==> src/rtl/wb_regfile_pkg.sv <==
// wb_regfile_pkg: shared widths, the R0 address and the write-back source select encoding
package wb_regfile_pkg;
  localparam int DATA_W_DEF = 16;
  localparam int ADDR_W_DEF = 4;
  localparam int REG_ZERO = 0;
  typedef enum logic {
    WB_SEL_ALU = 1'b0,
    WB_SEL_MEM = 1'b1
  } wb_sel_e;
endpackage

==> src/rtl/wb_regfile_rf_read_port.sv <==
// rf_read_port: one combinational register-file read port.
// R0 reads as zero, a committing write to the same register is bypassed, otherwise the array is read.
module rf_read_port
  import wb_regfile_pkg::*;
#(
  parameter int DATA_W = DATA_W_DEF,
  parameter int ADDR_W = ADDR_W_DEF
) (
  input  logic [ADDR_W-1:0]                    rd_addr_i,
  input  logic [2**ADDR_W-1:0][DATA_W-1:0]     regs_i,
  input  logic                                 wb_valid_i,
  input  logic [ADDR_W-1:0]                    wb_addr_i,
  input  logic [DATA_W-1:0]                    wb_data_i,
  output logic [DATA_W-1:0]                    rd_data_o
);
  always_comb begin
    rd_data_o = (rd_addr_i == ADDR_W'(REG_ZERO)) ? '0 :
                (wb_valid_i && rd_addr_i == wb_addr_i) ? wb_data_i : regs_i[rd_addr_i];
  end
endmodule

==> src/rtl/wb_regfile.sv <==
// wb_regfile: write-back stage, 2**ADDR_W-entry register file with bypassing read ports and sticky halt.
// Optional retire counter output retire_cnt when WB_RETIRE_CNT_EN is defined.
module wb_regfile
  import wb_regfile_pkg::*;
#(
  parameter int DATA_W = DATA_W_DEF,
  parameter int ADDR_W = ADDR_W_DEF
`ifdef WB_RETIRE_CNT_EN
  , parameter int CNT_W = 32
`endif
) (
  input  logic              clk,
  input  logic              rst_n,
  input  logic [DATA_W-1:0] ldata_wb,
  input  logic [DATA_W-1:0] alu_result_wb,
  input  logic              wb_sel_wb,
  input  logic              we_rf_wb,
  input  logic [ADDR_W-1:0] dst_addr_wb,
  input  logic              hlt_wb,
  input  logic              stall,
  input  logic [ADDR_W-1:0] rd_addr0,
  input  logic [ADDR_W-1:0] rd_addr1,
  output logic [DATA_W-1:0] rd_data0,
  output logic [DATA_W-1:0] rd_data1,
  output logic [DATA_W-1:0] wb_data,
  output logic              wb_valid,
  output logic              halted
`ifdef WB_RETIRE_CNT_EN
  , output logic [CNT_W-1:0] retire_cnt
`endif
);
  logic [2**ADDR_W-1:0][DATA_W-1:0] regs_q;
  logic halted_q, halted_d;
  always_comb begin
    wb_data  = (wb_sel_e'(wb_sel_wb) == WB_SEL_MEM) ? ldata_wb : alu_result_wb;
    wb_valid = we_rf_wb & ~stall & ~halted_q & (dst_addr_wb != ADDR_W'(REG_ZERO));
    halted_d = halted_q | (hlt_wb & ~stall);
  end
  // regs_q[0] is never written, so it stays zero from reset onward
  always_ff @(posedge clk or negedge rst_n) begin
    if (!rst_n) begin
      regs_q   <= '0;
      halted_q <= 1'b0;
    end else begin
      halted_q <= halted_d;
      if (wb_valid) regs_q[dst_addr_wb] <= wb_data;
    end
  end
  assign halted = halted_q;
  rf_read_port #(.DATA_W(DATA_W), .ADDR_W(ADDR_W)) u_rd0 (
    .rd_addr_i (rd_addr0),
    .regs_i    (regs_q),
    .wb_valid_i(wb_valid),
    .wb_addr_i (dst_addr_wb),
    .wb_data_i (wb_data),
    .rd_data_o (rd_data0)
  );
  rf_read_port #(.DATA_W(DATA_W), .ADDR_W(ADDR_W)) u_rd1 (
    .rd_addr_i (rd_addr1),
    .regs_i    (regs_q),
    .wb_valid_i(wb_valid),
    .wb_addr_i (dst_addr_wb),
    .wb_data_i (wb_data),
    .rd_data_o (rd_data1)
  );
`ifdef WB_RETIRE_CNT_EN
  logic [CNT_W-1:0] cnt_q, cnt_d;
  // HLT occupies the slot too, so it retires like any other instruction
  always_comb begin
    cnt_d = (~stall & ~halted_q & (we_rf_wb | hlt_wb) & ~(&cnt_q)) ? cnt_q + 1'b1 : cnt_q;
  end
  always_ff @(posedge clk or negedge rst_n) begin
    if (!rst_n) cnt_q <= '0;
    else cnt_q <= cnt_d;
  end
  assign retire_cnt = cnt_q;
`endif
endmodule
==> config.mk <==
export PLATFORM = asap7
export DESIGN_NAME = wb_regfile
export DESIGN_NICKNAME = d
export VERILOG_FILES = /design/src/rtl/wb_regfile_pkg.sv /design/src/rtl/wb_regfile_rf_read_port.sv /design/src/rtl/wb_regfile.sv
export SDC_FILE = /design/constraint.sdc
export NUM_CORES = 1
export LEC_CHECK = 0
export ABC_AREA = 1
export BUFFER_PORTS_ARGS = -buffer_cell BUFx2_ASAP7_75t_R
export CORE_ASPECT_RATIO = 1.2
export CORE_MARGIN = 3
export CORE_UTILIZATION = 68
export CORNER = BC
export CTS_BUF_LIST = BUFx8_ASAP7_75t_R
export CTS_CLUSTER_DIAMETER = 8
export DETAILED_ROUTE_END_ITERATION = 8
export GPL_TIMING_DRIVEN = 0
export HOLD_SLACK_MARGIN = 8.0
export MAX_ROUTING_LAYER = M5
export PLACE_DENSITY_LB_ADDON = 0.1
export SYNTH_ARGS = -nofsm -noshare
export SYNTH_HDL_FRONTEND = slang
export SYNTH_SLANG_ARGS = --single-unit
==> constraint.sdc <==
# times in ps, capacitances in fF
create_clock -name clk -period 425 [get_ports clk]
set_input_delay 85 -clock clk [delete_from_list [all_inputs] [get_ports clk]]
set_output_delay 85 -clock clk [all_outputs]
set_load 10 [all_outputs]
==> metrics.cfg, run 1 <==
[place]
place.gp.congestion=0.750
io_buffers=90
place_inst=2424
hpwl_um=5840

[sta]
skew_ps=3.58
whs_ps=18.7
relSlewSlack_pct=27.3
grt_setup_unrepaired=no
hold_violations=0
setup_tns_ps=0
slew_viol_final=0
setup_viol=0
fmax_mhz=2700
post-route-period-util_pct=87.1
fin_crit_ps=370
worst_pin_slew_ps=233

[clocking]
numCtsBuffers=28
htreeDepth=1
clockBufferDepth=3
clock_tree.root_cell=BUFx8
clk_pin_slew_ps=13
cts_resized=0
cts_tree=done
post-cts-setup-buffers=0
cts_sinks=241
cts_hold_buf=0
clk_latency_ps=66

[yosys]
synthAdderAreaFrac_pct=0
synth_cells=1938
syn_area_per_cell_um2=0.133
synthFlopType=DFFASRHQNx1
synth_comb_area_leader=compound AO/OA/AOI/OAI gates
synth-seq-cells=241
synthSimpleGateAreaFrac_pct=16.4
synth.distinct_cells=26
async_reset_ff_share_pct=100
netlist_area_um2=257
synthXorXnorAreaFrac_pct=0.545
synth-compound-area-share_pct=38.9
ys_seq_area_share_pct=35.5
synth_warnings=1

[critical_path]
worstPathRequired_ps=340
slowest_stage=DFFASRHQNx1
startpoint_type=flip-flop
cp_cell_sequence=NAND2x1 -> NOR2x2 -> NAND2x2 -> NOR3x2 -> BUFx6f -> AOI21x1 -> AOI21x1 -> BUFx2
crit_buf_inv=2
path_class=flip-flop to output port
endpoint_kind=output port
crit_path_frequent_cell=AOI21x1
cp_max_fo=10
cp_top_family=simple AND/OR/NAND/NOR gates
cp.arrival_ps=285
cpPeakStageDelay_ps=45

[drt]
drt_iter0_markers=433
wl_um=7520
dr_total_vias=20200
drcViolationCount=0
dr.pass1.iters=4
ant_nets=0
viasPerCell=8.18
wl_per_cell_um=3.04

[global_routing]
grt_util_all_layers_pct=17.8
grt_pass1_vias=17500
overflow=0
grt_max_degree=84
grt_pass1_wl_um=10900

[power_and_ir_drop]
p_leak_nw=160
powerDensity_mw_per_mm2=7140
worst_ir_drop_vdd_uv=2850
power_mw=2.04

[floorplanning]
die_x_um=23.7
coreArea_um2=368
initial_core_util_pct=69.8
die-area_um2=648
num_rows=77
ios=100
fp.dieH_um=27.3

[finish]
drive_above_1_share_pct=27.5
final_cell_mix=AOI21x1 (339), NAND2x1 (320), OA21x2 (267)
area_delta_synth_final_pct=11.4
layout_commonest_cell=AOI21x1
final_core_util_pct=77.7
fillerInstances=1937
diodes=0
stdcell_count=2475
num-nets-final=2350
multi_input_area_um2=144
seqCellArea_um2=91.4

[job]
max_cap_violations=0

[run_status]
status=finished clean

[worst_hold_path]
hold_class=input port to asynchronous set/reset pin

## flip-flops by register name, indices dropped and copies added, names as in the netlist
| signal | cells |
|---|---|
| regs_q | 240 |
| halted | 1 |
## final timing paths
kind	cells past startpoint	slack, ps	start	endpoint
worst max register to register	7	217	halted$_DFF_PN0_	regs_q[139]$_DFFE_PN0P_
min in group clk	2	31	hlt_wb	halted$_DFF_PN0_
worst min register to register	2	48	regs_q[171]$_DFFE_PN0P_	regs_q[171]$_DFFE_PN0P_
worst max-delay path	8	55	halted$_DFF_PN0_	rd_data0[10]
worst min-delay path	1	19	rst_n	regs_q[232]$_DFFE_PN0P_
max in group asynchronous	3	232	rst_n	regs_q[112]$_DFFE_PN0P_
## layer usage
layer	part of all wire, %	up-vias	wire [um]	GRT usage [%]
M7	0	-	0	-
M6	0	0	0	-
M5	5.2	0	391	4.09
M2	29	11000	2190	30.6
M1	-	6895	-	-
M3	47	2088	3520	27.2
M4	19	252	1420	4.81
## power breakdown
group          internal (mW)  switching (mW)  leakage, nW
Clock                  0.375           0.334         5.83
Sequential             0.756          0.0241         30.9
Combinational          0.167           0.388          123
## logic make-up (layout without fill, tap and decap cells)
kind of cell / Yosys count / in the layout
AO/OA/AOI/OAI: 899 / 899
buffers and inverters: 331 / 474
other: 1 / 241
flip-flops: 241 / 241
XOR/XNOR: 8 / 8
AND/OR/NAND/NOR: 458 / 458
## synth_stat cells (4+ instances only)
master       instances  area share, %
BUFx3               55            1.9
NAND2x1            320             11
NOR2x1              73            2.5
BUFx4f               8           0.36
BUFx2               93            2.6
XNOR2x1              8           0.54
INVx2               20           0.45
AND2x2              18           0.61
BUFx12f              4           0.41
NAND2x2              5           0.28
BUFx6f               5           0.28
NAND3x1             17            1.1
OR2x2               15           0.51
INVx1              143            2.4
AO21x1              37            1.3
OA21x2             267             11
DFFASRHQNx1        241             36
AOI21x1            339             15
OAI21x1            256             12
## layout make-up
class	count	share of cell area (%)
clock inverters	17	0.377
plain buffers	167	5.07
flip-flops and latches	241	31.9
tie cells	241	3.68
multi-input cells	1365	50.1
inverters	164	2.63
well taps	154	1.57
repair buffers	92	2.53
clock buffers	34	2.08
## through the flow
step / setup slack (ps) / area [um2]
final: 54.9 / 286
after global routing: 42.2 / 286
after CTS: 55.4 / 286
after detailed placement: 64.8 / 279
after global placement: 14.0 / 279
after floorplan: 101 / 267
No activity file was read; power rests on OpenSTA's default activity.
==> inputs of run 2 (changes only) <==
- CORE_ASPECT_RATIO: 1.2 -> not set
==> run 2 against run 1 <==
  * First-iteration DRC count is 5.8% lower
  * Register-to-register slack lost 7 ps
  * Routed wire length grew 3.1%
  * Combinational power up 0.7%
  * Worst setup slack got worse by 5.6 ps
  * Global-route usage is 0.53 points higher
  * Critical endpoint is now rd_data0[11]
  * Clock skew grew 1.1 ps
  * Flip-flop and latch count did not move
==> metrics.cfg, run 2 (synthesized netlist as in run 1, its figures left out) <==
[run_status]
status=finished clean

[critical_path]
cp_max_fo=10
worstPathRequired_ps=340
endpoint_kind=output port
r2r-start=halted$_DFF_PN0_
reg2regPathDepth=7
worst-r2r-setup-slack_ps=210
r2r_end=regs_q[205]$_DFFE_PN0P_
cpPeakStageDelay_ps=45
slowest_stage=DFFASRHQNx1
cp_cell_sequence=NAND2x1 -> NOR2x2 -> NAND2x2 -> NOR3x2 -> BUFx6f -> AOI21x1 -> AOI21x1 -> BUFx2
startpoint_type=flip-flop
crit_path_frequent_cell=AOI21x1
cp.arrival_ps=291
path_class=flip-flop to output port

[place]
io_buffers=90
place.gp.congestion=0.776
place_inst=2413
hpwl_um=5970

[sta]
slew_viol_final=0
hold_violations=0
relSlewSlack_pct=39.4
grt_setup_unrepaired=no
worst_pin_slew_ps=194
fmax_mhz=2660
setup_tns_ps=0
setup_viol=0
skew_ps=4.69
post-route-period-util_pct=88.4
fin_crit_ps=376

[clocking]
numCtsBuffers=30
cts_tree=done
cts_hold_buf=0
cts_resized=0
post-cts-setup-buffers=0
clockBufferDepth=3
clock_tree.root_cell=BUFx8
htreeDepth=1
cts_sinks=241
clk_pin_slew_ps=12
clk_latency_ps=67

[finish]
stdcell_count=2468
drive_above_1_share_pct=27.4
largest_register_ffs=240
layout_commonest_cell=AOI21x1
diodes=0
final_cell_mix=AOI21x1 (339), NAND2x1 (320), OA21x2 (267)
num-nets-final=2353
top_register=regs_q
area_delta_synth_final_pct=11.7

[drt]
drt_iter0_markers=408
drcViolationCount=0
viasPerCell=8.28
dr.pass1.iters=4
wl_per_cell_um=3.14
wl_um=7750
ant_nets=0
dr_total_vias=20400

[global_routing]
grt_util_all_layers_pct=18.3
overflow=0
grt_max_degree=88
grt_pass1_wl_um=11200
grt_pass1_vias=17900

[floorplanning]
die-area_um2=647
coreArea_um2=372
initial_core_util_pct=69.2
num_rows=71
ios=100
fp.dieH_um=25.4
die_x_um=25.4

[worst_hold_path]
hold_class=input port to asynchronous set/reset pin

[power_and_ir_drop]
powerDensity_mw_per_mm2=7270
worst_ir_drop_vdd_uv=3080
p_leak_nw=161

[job]
max_cap_violations=0

-- run 2: metal layers --
metal  track usage (%)  up-vias  routed length (um)
M5                3.83        0                 402
M2                30.1    11100                2120
M7                   -        -                   0
M1                   -     6909                   -
M3                29.4     2111                3810
M4                4.99      283                1420
M6                   -        0                   0
-- run 2: cell type report --
class,instances,area (um2)
multi-input combinational,1365,144
sequential,241,91.4
fill,1961,84.6
buffer,167,14.5
tie,241,10.5
timing repair buffer,93,7.57
inverter,164,7.54
clock buffer,38,6.65
tap,142,4.14
clock inverter,17,1.18
-- run 2: per-stage QoR --
stage,worst slack (ps),utilization (%),power (mW),hold WS [ps],cell area (um2)
2_1_floorplan,101,-,1.22,46.9,267
3_3_place_gp,26.7,74.9,1.35,47.9,278
3_5_place_dp,68.5,75.1,1.34,47.8,279
4_1_cts,50.8,77.2,2.07,21.4,287
5_1_grt,41.9,77.2,2.12,21.8,287
6_report,49.3,77.2,2.09,22.1,287
-- run 2: worst max-delay path, delay by kind of cell (launching register included) --
kind                   cells  cell delay, ps
AND/OR/NAND/NOR            4              88
buffers and inverters      2              53
flip-flops                 1              45
AO/OA/AOI/OAI              2              29
-- run 2: worst max-delay path by stage --
stage,from,end,slack [ps]
after floorplan,dst_addr_wb[1],rd_data0[10],101
after global placement,rst_n,regs_q[102]$_DFFE_PN0P_,27
after detailed placement,rd_addr1[0],rd_data1[1],69
after CTS,halted$_DFF_PN0_,rd_data0[9],51
after global routing,halted$_DFF_PN0_,rd_data0[9],42
final,halted$_DFF_PN0_,rd_data0[11],49
-- run 2: report_power, final --
part / internal, mW / switching (mW)
Sequential: 0.755 / 0.0241
Combinational: 0.168 / 0.390
Clock: 0.415 / 0.332
Total: 1.34 / 0.747
==> inputs of run 3 (changes only) <==
- CELL_PAD_IN_SITES_DETAIL_PLACEMENT: not set -> 1
- CELL_PAD_IN_SITES_GLOBAL_PLACEMENT: not set -> 2
- CORE_MARGIN: 3 -> 1
- CORE_UTILIZATION: 68 -> 46
==> run 3 against run 2 <==
  * Critical path depth stayed put
  * Final cell count up 1.7%
  * Routed wire length up 17%
  * Global-route usage rose by 3.4 points
  * Register-to-register slack hardly changed
  * Non-clock buffer count did not move
  * Count of clock-buffer cells in the layout is 9 higher
  * Combinational power grew 2%
  * Clock skew fell by 0.98 ps
  * Utilization fell by 25 points
==> metrics.cfg, run 3 (synthesized netlist as in run 1, its figures left out) <==
[clocking]
cts_tree=done
numCtsBuffers=37
htreeDepth=2
cts_sinks=241
clk_pin_slew_ps=11
post-cts-setup-buffers=0
clk_latency_ps=64
cts_resized=0
clock_tree.root_cell=BUFx8
cts_hold_buf=0
clockBufferDepth=3

[power_and_ir_drop]
seqPwrFrac_pct=34.8
cell_internal_pwr_mw=1.44
switchingPower_mw=0.803
pwr-share-clk_pct=39.7
worst_ir_drop_vdd_uv=2070
combPwrFrac_pct=25.5
p_sw_share_pct=35.8
p_leak_nw=162
powerDensity_mw_per_mm2=7740

[global_routing]
grt_max_degree=67
grt_pass1_wl_um=12600
overflow=0
grt_pass1_vias=18300
grt_util_all_layers_pct=21.7

[critical_path]
crit_start=halted$_DFF_PN0_
cp-endpoint=rd_data0[6]
reg2regPathDepth=7
worstPathRequired_ps=340
r2r-start=halted$_DFF_PN0_
path_class=flip-flop to output port
r2r_end=regs_q[206]$_DFFE_PN0P_
cp.arrival_ps=299
startpoint_type=flip-flop
worst-r2r-setup-slack_ps=210
endpoint_kind=output port
cp_max_fo=10

[place]
postPlaceCellArea_um2=280
place.gp.congestion=0.743
place_ws_ps=59.5
io_buffers=90
hpwl_um=6930

[sta]
slew_viol_final=0
worst_pin_slew_ps=235
fin_crit_ps=384
skew_ps=3.70
relSlewSlack_pct=26.4
hold_violations=0
setup_viol=0
grt_setup_unrepaired=no
post-route-period-util_pct=90.3
fmax_mhz=2610
setup_ws_ps=41.2

[floorplanning]
ios=100
initial_core_util_pct=46.4
num_rows=87
coreArea_um2=554
die_x_um=25.6
die-area_um2=657
fp.dieH_um=25.6

[worst_hold_path]
hold_class=input port to asynchronous set/reset pin

[finish]
fillerInstances=3930
area_delta_synth_final_pct=12.8
largest_register_ffs=240
top_register=regs_q
final_cell_mix=AOI21x1 (339), NAND2x1 (320), OA21x2 (267)
layout_commonest_cell=AOI21x1
diodes=0
num-nets-final=2360
drive_above_1_share_pct=28.0
final_area_um2=290
final_core_util_pct=52.3

[drt]
m4_length_um=1080
wl_um=9090
dr_wl_m3_um=4450
dr.pass1.iters=4
wl_per_cell_um=3.62
dr_total_vias=20900
drcViolationCount=0
ant_nets=0
viasPerCell=8.34
drt_iter0_markers=319
routed.top_layer=M5
drt-m2-wl_um=3230

[job]
max_cap_violations=0

[run_status]
status=finished clean

-- run 3: changes by cell type in the layout (fill, tap and decap cells not counted) --
cell / previous run / this run
BUFx8: 38 / 47
INVx5: 2 / 4
INVx3: 0 / 2
INVx1: 154 / 148
INVx4: 0 / 2
-- run 3: power by group through the flow --
stage	registers [mW]	clock network (mW)	logic (mW)
floorplan	0.791	0	0.426
global placement	0.811	0	0.557
detailed placement	0.795	0	0.566
CTS	0.779	0.891	0.566
global route	0.780	0.921	0.589
finish	0.780	0.891	0.572
-- run 3: through the flow --
| step | setup TNS [ps] | hold WS, ps | power, mW | cells |
|---|---|---|---|---|
| after global placement | -9.76 | 48.2 | 1.37 | 2442 |
| after global routing | 0 | 20.3 | 2.29 | 2509 |
| after CTS | 0 | 24.8 | 2.24 | 2509 |
| after floorplan | 0 | 46.9 | 1.22 | 2178 |
| after detailed placement | 0 | 47.9 | 1.36 | 2445 |
| final | 0 | 21.8 | 2.24 | 2509 |
-- run 3: area by class of cell --
class / count / area, um2 / share of cell area (%)
tie cells: 241 / 10.5 / 3.64
multi-input cells: 1365 / 144 / 49.5
well taps: 174 / 5.07 / 1.75
flip-flops and latches: 241 / 91.4 / 31.5
repair buffers: 93 / 7.57 / 2.61
clock buffers: 47 / 8.22 / 2.84
plain buffers: 167 / 14.5 / 5.01
inverters: 164 / 7.54 / 2.60
clock inverters: 17 / 1.44 / 0.498
-- run 3: how the worst min path moves through the flow --
stage	endpoint	startpoint	slack, ps
global placement	regs_q[209]$_DFFE_PN0P_	regs_q[209]$_DFFE_PN0P_	48
finish	regs_q[170]$_DFFE_PN0P_	rst_n	22
global route	regs_q[170]$_DFFE_PN0P_	rst_n	20
floorplan	regs_q[100]$_DFFE_PN0P_	regs_q[100]$_DFFE_PN0P_	47
detailed placement	regs_q[101]$_DFFE_PN0P_	regs_q[101]$_DFFE_PN0P_	48
CTS	regs_q[170]$_DFFE_PN0P_	rst_n	25
-- run 3: critical path: stages, from the launching register on --
cell	delay (ps)
DFFASRHQNx1	44
NAND2x1	18
NOR2x2	17
NAND2x2	26
NOR3x2	30
BUFx6f	27
AOI21x1	22
AOI21x1	12
BUFx2	28
-- run 3: routing by layer --
metal	GRT usage, %	up-vias
M2	38.5	12300
M5	3.86	0
M1	-	6921
M4	4.89	214
M3	34.0	1518
M7	-	-
M6	-	0
